===== src/rtl/pia_host_pkg.sv =====
// Shared op codes, FSM states and PIA register map for the PIA bus host.
package pia_host_pkg;

  typedef enum logic [1:0] {
    OP_WRITE    = 2'b00,
    OP_READ     = 2'b01,
    OP_ARM_WAIT = 2'b10,
    OP_NOP      = 2'b11
  } op_e;

  typedef enum logic [3:0] {
    StIdle,
    StWrResp,
    StRdWait,
    StRdCap,
    StArm,
    StGap,
    StPollRd,
    StPollCap,
    StFinRd,
    StFinCap,
    StResp
  } state_e;

  localparam logic [6:0] SWCHA  = 7'h00;
  localparam logic [6:0] SWACNT = 7'h01;
  localparam logic [6:0] SWCHB  = 7'h02;
  localparam logic [6:0] SWBCNT = 7'h03;
  localparam logic [6:0] INTIM  = 7'h04;
  localparam logic [6:0] INSTAT = 7'h05;
  localparam logic [6:0] TIM1T  = 7'h14;
  localparam logic [6:0] TIM8T  = 7'h15;
  localparam logic [6:0] TIM64T = 7'h16;
  localparam logic [6:0] T1024T = 7'h17;

  localparam int unsigned INSTAT_UF_BIT = 7;

  function automatic logic is_timer_adr(input logic [6:0] adr);
    return (adr >= TIM1T) && (adr <= T1024T);
  endfunction

endpackage


===== src/rtl/pia_host.sv =====
// Single-command bus initiator for the PIA: write, read, or arm the timer and poll for underflow.
// Optional PIA_HOST_POLLCNT_EN adds rsp_polls_o (INSTAT reads in the last ARM_WAIT).
module pia_host
  import pia_host_pkg::*;
#(
  parameter int unsigned POLL_GAP = 16,
  parameter int unsigned TO_W     = 20
) (
  input  logic            clk_i,
  input  logic            rst_i,
  input  logic            cmd_valid_i,
  output logic            cmd_ready_o,
  input  logic [1:0]      cmd_op_i,
  input  logic [6:0]      cmd_adr_i,
  input  logic [7:0]      cmd_dat_i,
  output logic            rsp_valid_o,
  output logic [7:0]      rsp_dat_o,
  output logic            rsp_err_o,
  output logic            stb_o,
  output logic            we_o,
  output logic [6:0]      adr_o,
  output logic [7:0]      dat_o,
  input  logic [7:0]      dat_i
`ifdef PIA_HOST_POLLCNT_EN
  ,
  output logic [15:0]     rsp_polls_o
`endif
);

  localparam logic [7:0] GapLast = 8'(POLL_GAP - 1);

  state_e          r_state;
  logic [7:0]      r_gap;
  logic [TO_W-1:0] r_to;
  logic [7:0]      r_instat;
  logic [7:0]      r_res;
  logic            r_err;
  logic            w_arm_busy;

  assign cmd_ready_o = (r_state == StIdle) && !rst_i;
  assign w_arm_busy  = r_state inside {StArm, StGap, StPollRd, StPollCap, StFinRd, StFinCap};

  always_ff @(posedge clk_i) begin
    if (rst_i) begin
      r_state     <= StIdle;
      stb_o       <= 1'b0;
      we_o        <= 1'b0;
      adr_o       <= '0;
      dat_o       <= '0;
      rsp_valid_o <= 1'b0;
      rsp_dat_o   <= '0;
      rsp_err_o   <= 1'b0;
      r_gap       <= '0;
      r_to        <= '0;
      r_instat    <= '0;
      r_res       <= '0;
      r_err       <= 1'b0;
    end else begin
      stb_o       <= 1'b0;
      rsp_valid_o <= 1'b0;
      if (w_arm_busy && (r_to != '1)) r_to <= r_to + 1'b1;
      unique case (r_state)
        StIdle: if (cmd_valid_i) begin
          r_to     <= '0;
          r_gap    <= '0;
          r_instat <= '0;
          unique case (op_e'(cmd_op_i))
            OP_WRITE: begin
              {stb_o, we_o} <= 2'b11;
              adr_o         <= cmd_adr_i;
              dat_o         <= cmd_dat_i;
              r_state       <= StWrResp;
            end
            OP_READ: begin
              {stb_o, we_o} <= 2'b10;
              adr_o         <= cmd_adr_i;
              r_state       <= StRdWait;
            end
            OP_ARM_WAIT: begin
              if (is_timer_adr(cmd_adr_i)) begin
                {stb_o, we_o} <= 2'b11;
                adr_o         <= cmd_adr_i;
                dat_o         <= cmd_dat_i;
                r_state       <= StArm;
              end else begin
                rsp_valid_o <= 1'b1;
                rsp_dat_o   <= '0;
                rsp_err_o   <= 1'b1;
              end
            end
            OP_NOP: begin
              rsp_valid_o <= 1'b1;
              rsp_dat_o   <= '0;
              rsp_err_o   <= 1'b0;
            end
          endcase
        end
        StWrResp: begin
          rsp_valid_o <= 1'b1;
          rsp_dat_o   <= '0;
          rsp_err_o   <= 1'b0;
          r_state     <= StIdle;
        end
        StRdWait: r_state <= StRdCap;
        StRdCap: begin
          rsp_valid_o <= 1'b1;
          rsp_dat_o   <= dat_i;
          rsp_err_o   <= 1'b0;
          r_state     <= StIdle;
        end
        StArm: r_state <= StGap;
        // Timeout only aborts between polls so an issued read always completes.
        StGap: begin
          if (r_to == '1) begin
            r_res   <= r_instat;
            r_err   <= 1'b1;
            r_state <= StResp;
          end else if (r_gap == GapLast) begin
            {stb_o, we_o} <= 2'b10;
            adr_o         <= INSTAT;
            r_state       <= StPollRd;
          end else begin
            r_gap <= r_gap + 1'b1;
          end
        end
        StPollRd: r_state <= StPollCap;
        StPollCap: begin
          r_instat <= dat_i;
          r_gap    <= '0;
          if (dat_i[INSTAT_UF_BIT]) begin
            {stb_o, we_o} <= 2'b10;
            adr_o         <= INTIM;
            r_state       <= StFinRd;
          end else begin
            r_state <= StGap;
          end
        end
        StFinRd: r_state <= StFinCap;
        StFinCap: begin
          r_res   <= dat_i;
          r_err   <= 1'b0;
          r_state <= StResp;
        end
        StResp: begin
          rsp_valid_o <= 1'b1;
          rsp_dat_o   <= r_res;
          rsp_err_o   <= r_err;
          r_state     <= StIdle;
        end
        default: r_state <= StIdle;
      endcase
    end
  end

`ifdef PIA_HOST_POLLCNT_EN
  logic [15:0] r_polls;

  // Poll count is published only alongside an ARM_WAIT response; zero otherwise.
  always_ff @(posedge clk_i) begin
    if (rst_i) begin
      r_polls     <= '0;
      rsp_polls_o <= '0;
    end else begin
      if (cmd_ready_o && cmd_valid_i) r_polls <= '0;
      else if ((r_state == StPollCap) && (r_polls != '1)) r_polls <= r_polls + 1'b1;
      rsp_polls_o <= (r_state == StResp) ? r_polls : '0;
    end
  end
`endif

endmodule

===== config.mk =====
export PLATFORM = asap7
export DESIGN_NAME = pia_host
export DESIGN_NICKNAME = d
export VERILOG_FILES = /design/src/rtl/pia_host_pkg.sv /design/src/rtl/pia_host.sv
export SDC_FILE = /design/constraint.sdc
export NUM_CORES = 1
export LEC_CHECK = 0
export ABC_AREA = 1
export BUFFER_PORTS_ARGS = -buffer_cell BUFx2_ASAP7_75t_R
export CAP_MARGIN = 20
export CORE_ASPECT_RATIO = 1.75
export CORE_MARGIN = 1
export CORE_UTILIZATION = 55
export CORNER = BC
export CTS_CLUSTER_SIZE = 24
export DETAILED_ROUTE_END_ITERATION = 8
export PLACE_DENSITY = 0.77
export REMOVE_ABC_BUFFERS = 1
export SYNTH_ARGS = -nofsm -noshare
export SYNTH_HDL_FRONTEND = slang
export SYNTH_SLANG_ARGS = --single-unit

===== constraint.sdc =====
# times in ps, capacitances in fF
create_clock -name clk_i -period 283 [get_ports clk_i]
set_clock_uncertainty 20 [all_clocks]
set_input_delay 14.15 -clock clk_i [delete_from_list [all_inputs] [get_ports clk_i]]
set_output_delay 14.15 -clock clk_i [all_outputs]
set_load 3 [all_outputs]

# Yosys cells after proc, flatten, opt, wreduce, memory -nomap -nowiden
# Cells that the tools add are included.
word_totals:
  regBits: 76
  latch_bits: 0
  ramBits: 0
  romBits: 0
  input_bits: 28
  out_inout_bits: 28
  wordCells: 125
  memories: 0
op_classes:
  n_addsub: 2
  n_mul: 0
  div_mod_pow: 0
  magnitude_cmp: 2
  eq_ne: 29
  n_shift: 0
  n_mux: 54
  n_bitwise: 0
  reduce_logical: 25
ops:
  columns: ["operator", "count"]
  rows:
  - ["$pmux W8 S2", 4]
  - ["$mux W20", 3]
  - ["$mux W8", 7]
  - ["$mux W7", 5]
  - ["$pmux W4 S8", 1]
  - ["$pmux W8 S4", 1]
  - ["$pmux W8 S3", 1]
  - ["$pmux W7 S3", 1]
  - ["$add A20 B1 Y20 const B", 1]
  - ["$eq A20 B20 Y1 const B", 1]
  - ["$mux W4", 5]
  - ["$ne A20 B20 Y1 const B", 1]
  - ["$reduce_and A4 Y1", 5]
  - ["$eq A4 B3 Y1 const B", 4]
  - ["$mux W1", 15]
  - ["$pmux W7 S2", 1]
  - ["$reduce_and A7 Y1", 2]
  - ["$eq A4 B4 Y1 const B", 3]
  - ["$pmux W1 S3", 4]
  - ["$pmux W4 S3", 1]
  - ["$ne A2 B2 Y1 const B", 5]
  - ["$pmux W1 S2", 5]
  - ["$add A8 B1 Y8 const B", 1]
  - ["$eq A4 B2 Y1 const B", 2]
  - ["22 further kinds", 33]

# Longest topological paths before layout
# Gate-level depths: netlist of the first run.
logic_depth:
  depth_word: 6
  mapped_depth: 10
  ltp_nobuf: 10

# Least setup slack after synthesis of the first run
# OpenSTA, ideal clock, no wires.
synth_path:
  path_type: "register to register"
  start: "register r_state[2]"
  end: "register dat_o[5]"
  setup_ps: 15.1
  t_arrival_ps: 185.6
  required_ps: 247.9
  setup_slack_ps: 62.4
  path_stages_with_launch: 9
  n_path_buf: 2
  synth_period_minus_slack_ps: 220.6
  cell_sequence: "DFFHQNx1 NAND2x2 NOR2x2 AND2x4 AND3x1 BUFx3 BUFx6f AOI21x1 OA21x2"
synth_via:
  elab_chain_cells: 2
synth_rtl:
  columns: ["item", "line_no", "text"]
  rows:
  - ["from (decl)", "pia_host.sv:32", "state_e r_state;"]
  - ["from (signal assigned)", "pia_host.sv:45", "r_state <= StIdle;"]
  - ["from (signal assigned)", "pia_host.sv:72", "r_state <= StWrResp;"]
  - ["from (signal assigned)", "pia_host.sv:77", "r_state <= StRdWait;"]
  - ["$logic_not A4 Y1", "pia_host.sv:62", "unique case (r_state)"]
  - ["$reduce_and A4 Y1 (no source line)", null, null]
  - ["to (signal assigned)", "pia_host.sv:71", "dat_o <= cmd_dat_i;"]
  - ["to (signal assigned)", "pia_host.sv:83", "dat_o <= cmd_dat_i;"]
  - ["to (decl)", "pia_host.sv:22", "output logic [7:0] dat_o,"]
# No other way between the ends.
# A chain may end at the register's enable or synchronous reset.

# Final worst setup path of the first run
layout_path:
  start: "register r_state[0]"
  end: "register dat_o[2]"
# The elaborated chain is that of the path after synthesis.

==> flow_summary.json, run 1 <==
{
  "fin_tns_setup_ps": 0,
  "yosysUniqueCellTypes": 35,
  "ys_seq_elements": 76,
  "cp_cell_sequence": "NAND2x2 > NOR2x2 > AND2x4 > AND3x1 > AOI21x1 > BUFx2 > OA21x2 > BUFx2",
  "rsz0062_at_grt": "false",
  "max_cap_viol_count": 0,
  "grt_max_degree": 30,
  "async_flop_share": 0,
  "ys_seq_area_frac": 0.330,
  "fin_nets": 736,
  "overflow": 0,
  "status": "complete, no violations",
  "port-buffer-count": 55,
  "insertion_delay_ps": 46,
  "fillers": 591,
  "cp_slowest_cell": "DFFHQNx1",
  "fmax_ghz": 3.76,
  "critical_path.max_fanout": 16,
  "period_share": 0.941,
  "synth_area_leaders": "DFFHQNx1, AOI21x1, NAND2x1, NOR2x1, INVx1",
  "ctsResizeCount": 0,
  "post-route-drc-count": 0,
  "multi_input_area_um2": 38.4,
  "cts-root-buf": "BUFx4",
  "cp-end-kind": "register",
  "ff_latch_area_um2": 22.2,
  "hold_buffers": 110,
  "clock_path_buffers": 2,
  "min_period_ps": 266,
  "core_um2": 119,
  "avgRoutedWirePerCell_um": 1.55,
  "power_w": 0.00118,
  "n_antenna_cell": 0,
  "path_common_cell": "BUFx2",
  "cp.required_ps": 303,
  "gp_congestion": 0.546,
  "power_leakage_nw": 50.7,
  "cts_tree": "done",
  "max_stage_delay_ps": 65,
  "power_density_nw_per_um2": 14200,
  "clkSinkCount": 76,
  "die_w_um": 10.4,
  "yosysTopAreaCell": "DFFHQNx1",
  "irDropWorstVdd_uv": 4010,
  "clk_pin_slew_ps": 19,
  "htreeDepth": 3,
  "ios": 56,
  "synth_warnings": 1,
  "cp_data_arrival_time_ps": 286,
  "finalWirelength_um": 1270,
  "hold_class": "input pin to register",
  "cp-start-kind": "register",
  "avgSynthCellArea_um2": 0.123,
  "setup_violations": 0,
  "slew_viol_final": 0,
  "criticalPathCategory": "register to register",
  "num_vias": 4839,
  "cts_setup_buffers": 0,
  "initial_core_util": 0.565,
  "yosysTopAreaCellShare": 0.330,
  "drive_above_1_share": 0.373,
  "grt_pass1_vias": 4957,
  "final_hold_viol_count": 0,
  "synth_cells": 545,
  "drtPass1Iterations": 4,
  "hpwl_um": 922,
  "row_count": 53,
  "grt_pass1_wl_um": 2160,
  "drtIter0Drc": 55,
  "synth_flop_cell": "DFFHQNx1",
  "grtUsageTotal": 0.0945,
  "maxSlewHeadroom": 0.652,
  "worstMarginPinSlew_ps": 111,
  "syn_to_final_growth_pct": 22.9,
  "postRouteAntennaNets": 0,
  "cts_buffers": 9,
  "vias_per_cell": 5.91,
  "die-area_um2": 172,
  "die_h_um": 16.6,
  "syn-cell-area_um2": 67.2
}
## cell families (layout without fill, tap and decap cells)
group           Yosys count  count (layout)  synth area share
simple gates            213             213             0.330
compound gates          140             140             0.232
buf+inv                 112             280            0.0985
flops                    76              76             0.330
xor+xnor                  4               4           0.00954
## metal layers
layer  routed length [um]  GRT usage
M7                      0          0
M4                     56     0.0179
M5                     33     0.0263
M3                    756      0.234
M2                    422      0.171
M6                      0          0
## state kept, by name, indices dropped and copies added (netlist names)
register / count
stb_o: 1
dat_o: 8
rsp_valid_o: 1
adr_o: 7
rsp_dat_o: 8
we_o: 1
r_instat: 8
r_to: 20
rsp_err_o: 1
r_gap: 8
r_err: 1
r_res: 8
r_state: 4
## critical path: cells and delay by family, from the launching register on
kind                   cells  cell delay, ps
and+or+nand+nor            4             107
DFF                        1              65
AOI/OAI and AO/OA          2              33
buffers and inverters      2              29
## layout by cell type, fill, tap and decap left out, types with 4 or more instances in the layout
master    synthesis  final
AO21x1           31     31
NAND3x1          21     21
OR4x1             4      4
BUFx3             3      7
BUFx4             0      9
NOR2x2            9      9
OA21x2           15     15
OAI21x1          21     21
AND2x4            4      4
AND3x1           22     22
AND2x2           20     20
INVx2             8      8
NAND2x1          61     61
NOR2x1           55     55
NAND2x2           9      9
BUFx2             8    167
INVx1            80     80
AOI21x1          59     59
DFFHQNx1         76     76
XOR2x2            4      4
AOI22x1          11     11
## through the flow
| stage | setup WS (ps) | cell area, um2 | hold slack [ps] | cells | util |
|---|---|---|---|---|---|
| 2_1_floorplan | 11.6 | 64.9 | -11.1 | 525 | - |
| 3_3_place_gp | 43.8 | 72.6 | 13.0 | 693 | 0.610 |
| 5_1_grt | 10.6 | 82.7 | 1.58 | 819 | 0.695 |
| 4_1_cts | 19.6 | 82.7 | 0.146 | 819 | 0.695 |
| 6_report | 16.7 | 82.7 | 2.41 | 819 | 0.695 |
| 3_5_place_dp | 39.5 | 72.6 | 12.9 | 693 | 0.610 |
## power breakdown
group	leakage [nW]	switching [W]	internal [W]
logic	36.6	0.000253	0.000147
registers	12.5	0.0000224	0.000446
clock network	1.64	0.000142	0.000167
total	50.7	0.000417	0.000760
## cell usage after synthesis, drive strengths merged (15+ instances only)
cell type and instances:
AND2 24, AND3 22, AO21 31, AOI21 59, BUF 20, DFFHQN 76
INV 92, NAND2 70, NAND3 22, NOR2 64, OA21 15, OAI21 21
## final timing paths
path	from	endpoint	slack, ps	cells past startpoint
worst min register to register	r_gap[7]	r_gap[7]	18	1
worst min-delay path	dat_i[7]	rsp_dat_o[7]	2	6
worst max register to register	r_state[0]	dat_o[2]	17	8
worst max-delay path	r_state[0]	dat_o[2]	17	8
## cell type report
cell class | count | share of cell area
clock buffer | 14 | 0.0224
inverter | 92 | 0.0522
tap | 106 | 0.0374
timing repair buffer | 172 | 0.153
clock inverter | 2 | 0.00176
multi-input combinational | 357 | 0.465
sequential | 76 | 0.268
(Power assumes the default switching activity.)
==> run 2: changes to the inputs <==
- CORE_MARGIN: 1 -> 0.5
- clock period: 283 -> 295 ps (I/O delays scaled with it)
==> flow_summary.json, run 2 (synthesis gave the netlist of run 1 again) <==
{
  "switching_share": 0.383,
  "post_dp_cell_area_um2": 72.7,
  "grt_pass1_vias": 5245,
  "syn_to_final_growth_pct": 23.2,
  "cp.required_ps": 317,
  "power_w": 0.00111,
  "finalWirelength_um": 1300,
  "largest_reg_flops": 20,
  "cp-start-kind": "register",
  "final_hold_viol_count": 0,
  "clkSinkCount": 76,
  "htreeDepth": 3,
  "multi_input_area_um2": 38.4,
  "avgRoutedWirePerCell_um": 1.58,
  "cts_tree": "done",
  "combPwrFrac": 0.349,
  "core_um2": 121,
  "cp_slowest_cell": "DFFHQNx1",
  "cp-end-kind": "register",
  "irDropWorstVdd_uv": 4070,
  "whs_ps": 1.89,
  "p_seq_frac": 0.404,
  "drtIter0Drc": 55,
  "layout_common_cells": "BUFx2, INVx1, DFFHQNx1",
  "die-area_um2": 146,
  "initial_core_util": 0.554,
  "gp_congestion": 0.585,
  "postRouteAntennaNets": 0,
  "overflow": 0,
  "clk_pin_slew_ps": 21,
  "n_antenna_cell": 0,
  "worstMarginPinSlew_ps": 105,
  "drtPass1Iterations": 3,
  "clock_path_buffers": 2,
  "die_w_um": 9.36,
  "cts_buffers": 9,
  "max_stage_delay_ps": 65,
  "rr_worst_depth": 8,
  "critical_path.max_fanout": 16,
  "p_sw_w": 0.000425,
  "fmax_ghz": 3.73,
  "crit_end": "dat_o[0]",
  "ios": 56,
  "cts-root-buf": "BUFx4",
  "hpwl_um": 931,
  "r2r-start": "r_state[0]",
  "vias_per_cell": 6.05,
  "port-buffer-count": 55,
  "fillers": 596,
  "row_count": 54,
  "finalCoreUtilization": 0.683,
  "ctsResizeCount": 0,
  "holdPathStages": 7,
  "insertion_delay_ps": 48,
  "cp_cell_sequence": "NAND2x2 > NOR2x2 > AND2x4 > AND3x1 > AOI21x1 > BUFx2 > OA21x2 > BUFx2",
  "fin_tns_setup_ps": 0,
  "grt_pass1_wl_um": 2210,
  "post-route-drc-count": 0,
  "power_leakage_nw": 50.6,
  "fin_nets": 738,
  "regMostFlops": "r_to",
  "hold_class": "input pin to register",
  "max_cap_viol_count": 0,
  "layout_commonest_cell": "BUFx2",
  "crit_start": "r_state[0]",
  "cp_data_arrival_time_ps": 290,
  "drive_above_1_share": 0.375,
  "status": "complete, no violations",
  "maxSlewHeadroom": 0.672,
  "grt_max_degree": 29,
  "setup_violations": 0,
  "p_int_w": 0.000686,
  "p_clk_frac": 0.248,
  "rr_endpoint": "dat_o[0]",
  "power_density_nw_per_um2": 13400,
  "period_share": 0.908,
  "path_common_cell": "BUFx2",
  "slew_viol_final": 0,
  "criticalPathCategory": "register to register",
  "r2r_slack_ps": 27,
  "die_h_um": 15.6,
  "min_period_ps": 268,
  "num_vias": 4981,
  "ff_latch_area_um2": 22.2,
  "postLayoutCellArea_um2": 82.8,
  "rsz0062_at_grt": "false",
  "grtUsageTotal": 0.116
}
==> run 2: final cells by class <==
| type | instances | share of cell area |
|---|---|---|
| multi-input combinational | 357 | 0.464 |
| timing repair buffer | 174 | 0.154 |
| inverter | 92 | 0.0521 |
| sequential | 76 | 0.268 |
| clock inverter | 5 | 0.00862 |
| clock buffer | 11 | 0.0153 |
| tap | 108 | 0.0380 |
==> run 2: power groups by stage <==
| stage | sequential, W | clock, W | combinational (W) |
|---|---|---|---|
| floorplan | 0.000462 | 0 | 0.000268 |
| global placement | 0.000463 | 0 | 0.000341 |
| detailed placement | 0.000464 | 0 | 0.000345 |
| CTS | 0.000448 | 0.000276 | 0.000385 |
| global route | 0.000449 | 0.000286 | 0.000401 |
| finish | 0.000448 | 0.000275 | 0.000387 |
==> run 2: routing by layer <==
layer | global-route usage | routed length, um | vias up
M2 | 0.200 | 405 | 2671
M3 | 0.292 | 797 | 183
M5 | 0.0384 | 40 | 0
M6 | 0 | 0 | 0
M4 | 0.0210 | 59 | 58
M1 | - | - | 2069
M7 | 0 | 0 | -
==> run 2: stage by stage <==
step,worst slack [ps],instances
6_report,27.2,823
5_1_grt,19.9,823
4_1_cts,30.8,823
3_5_place_dp,44.0,695
3_3_place_gp,48.8,695
2_1_floorplan,23.6,525
==> run 2: what timing repair did <==
item | 4_1_cts | 5_1_grt
setup buffers | 0 | 0
endpoints found under the hold margin | 46 | 0
hold buffers | 112 | 0
==> run 2: how the worst min path moves through the flow <==
stage	startpoint	end	slack (ps)
after global routing	cmd_dat_i[6]	dat_o[6]	0.8
after floorplan	rst_i	adr_o[0]	-11
after detailed placement	dat_i[4]	rsp_dat_o[4]	14
final	cmd_dat_i[6]	dat_o[6]	2
after CTS	cmd_op_i[0]	rsp_err_o	0.3
after global placement	dat_i[0]	rsp_dat_o[0]	14
==> run 2: critical path, delay by kind of cell (launching register included) <==
family / cells / cell delay [ps]
flip-flops: 1 / 65
AND/OR/NAND/NOR: 4 / 109
AO/OA/AOI/OAI: 2 / 33
buffers and inverters: 2 / 30
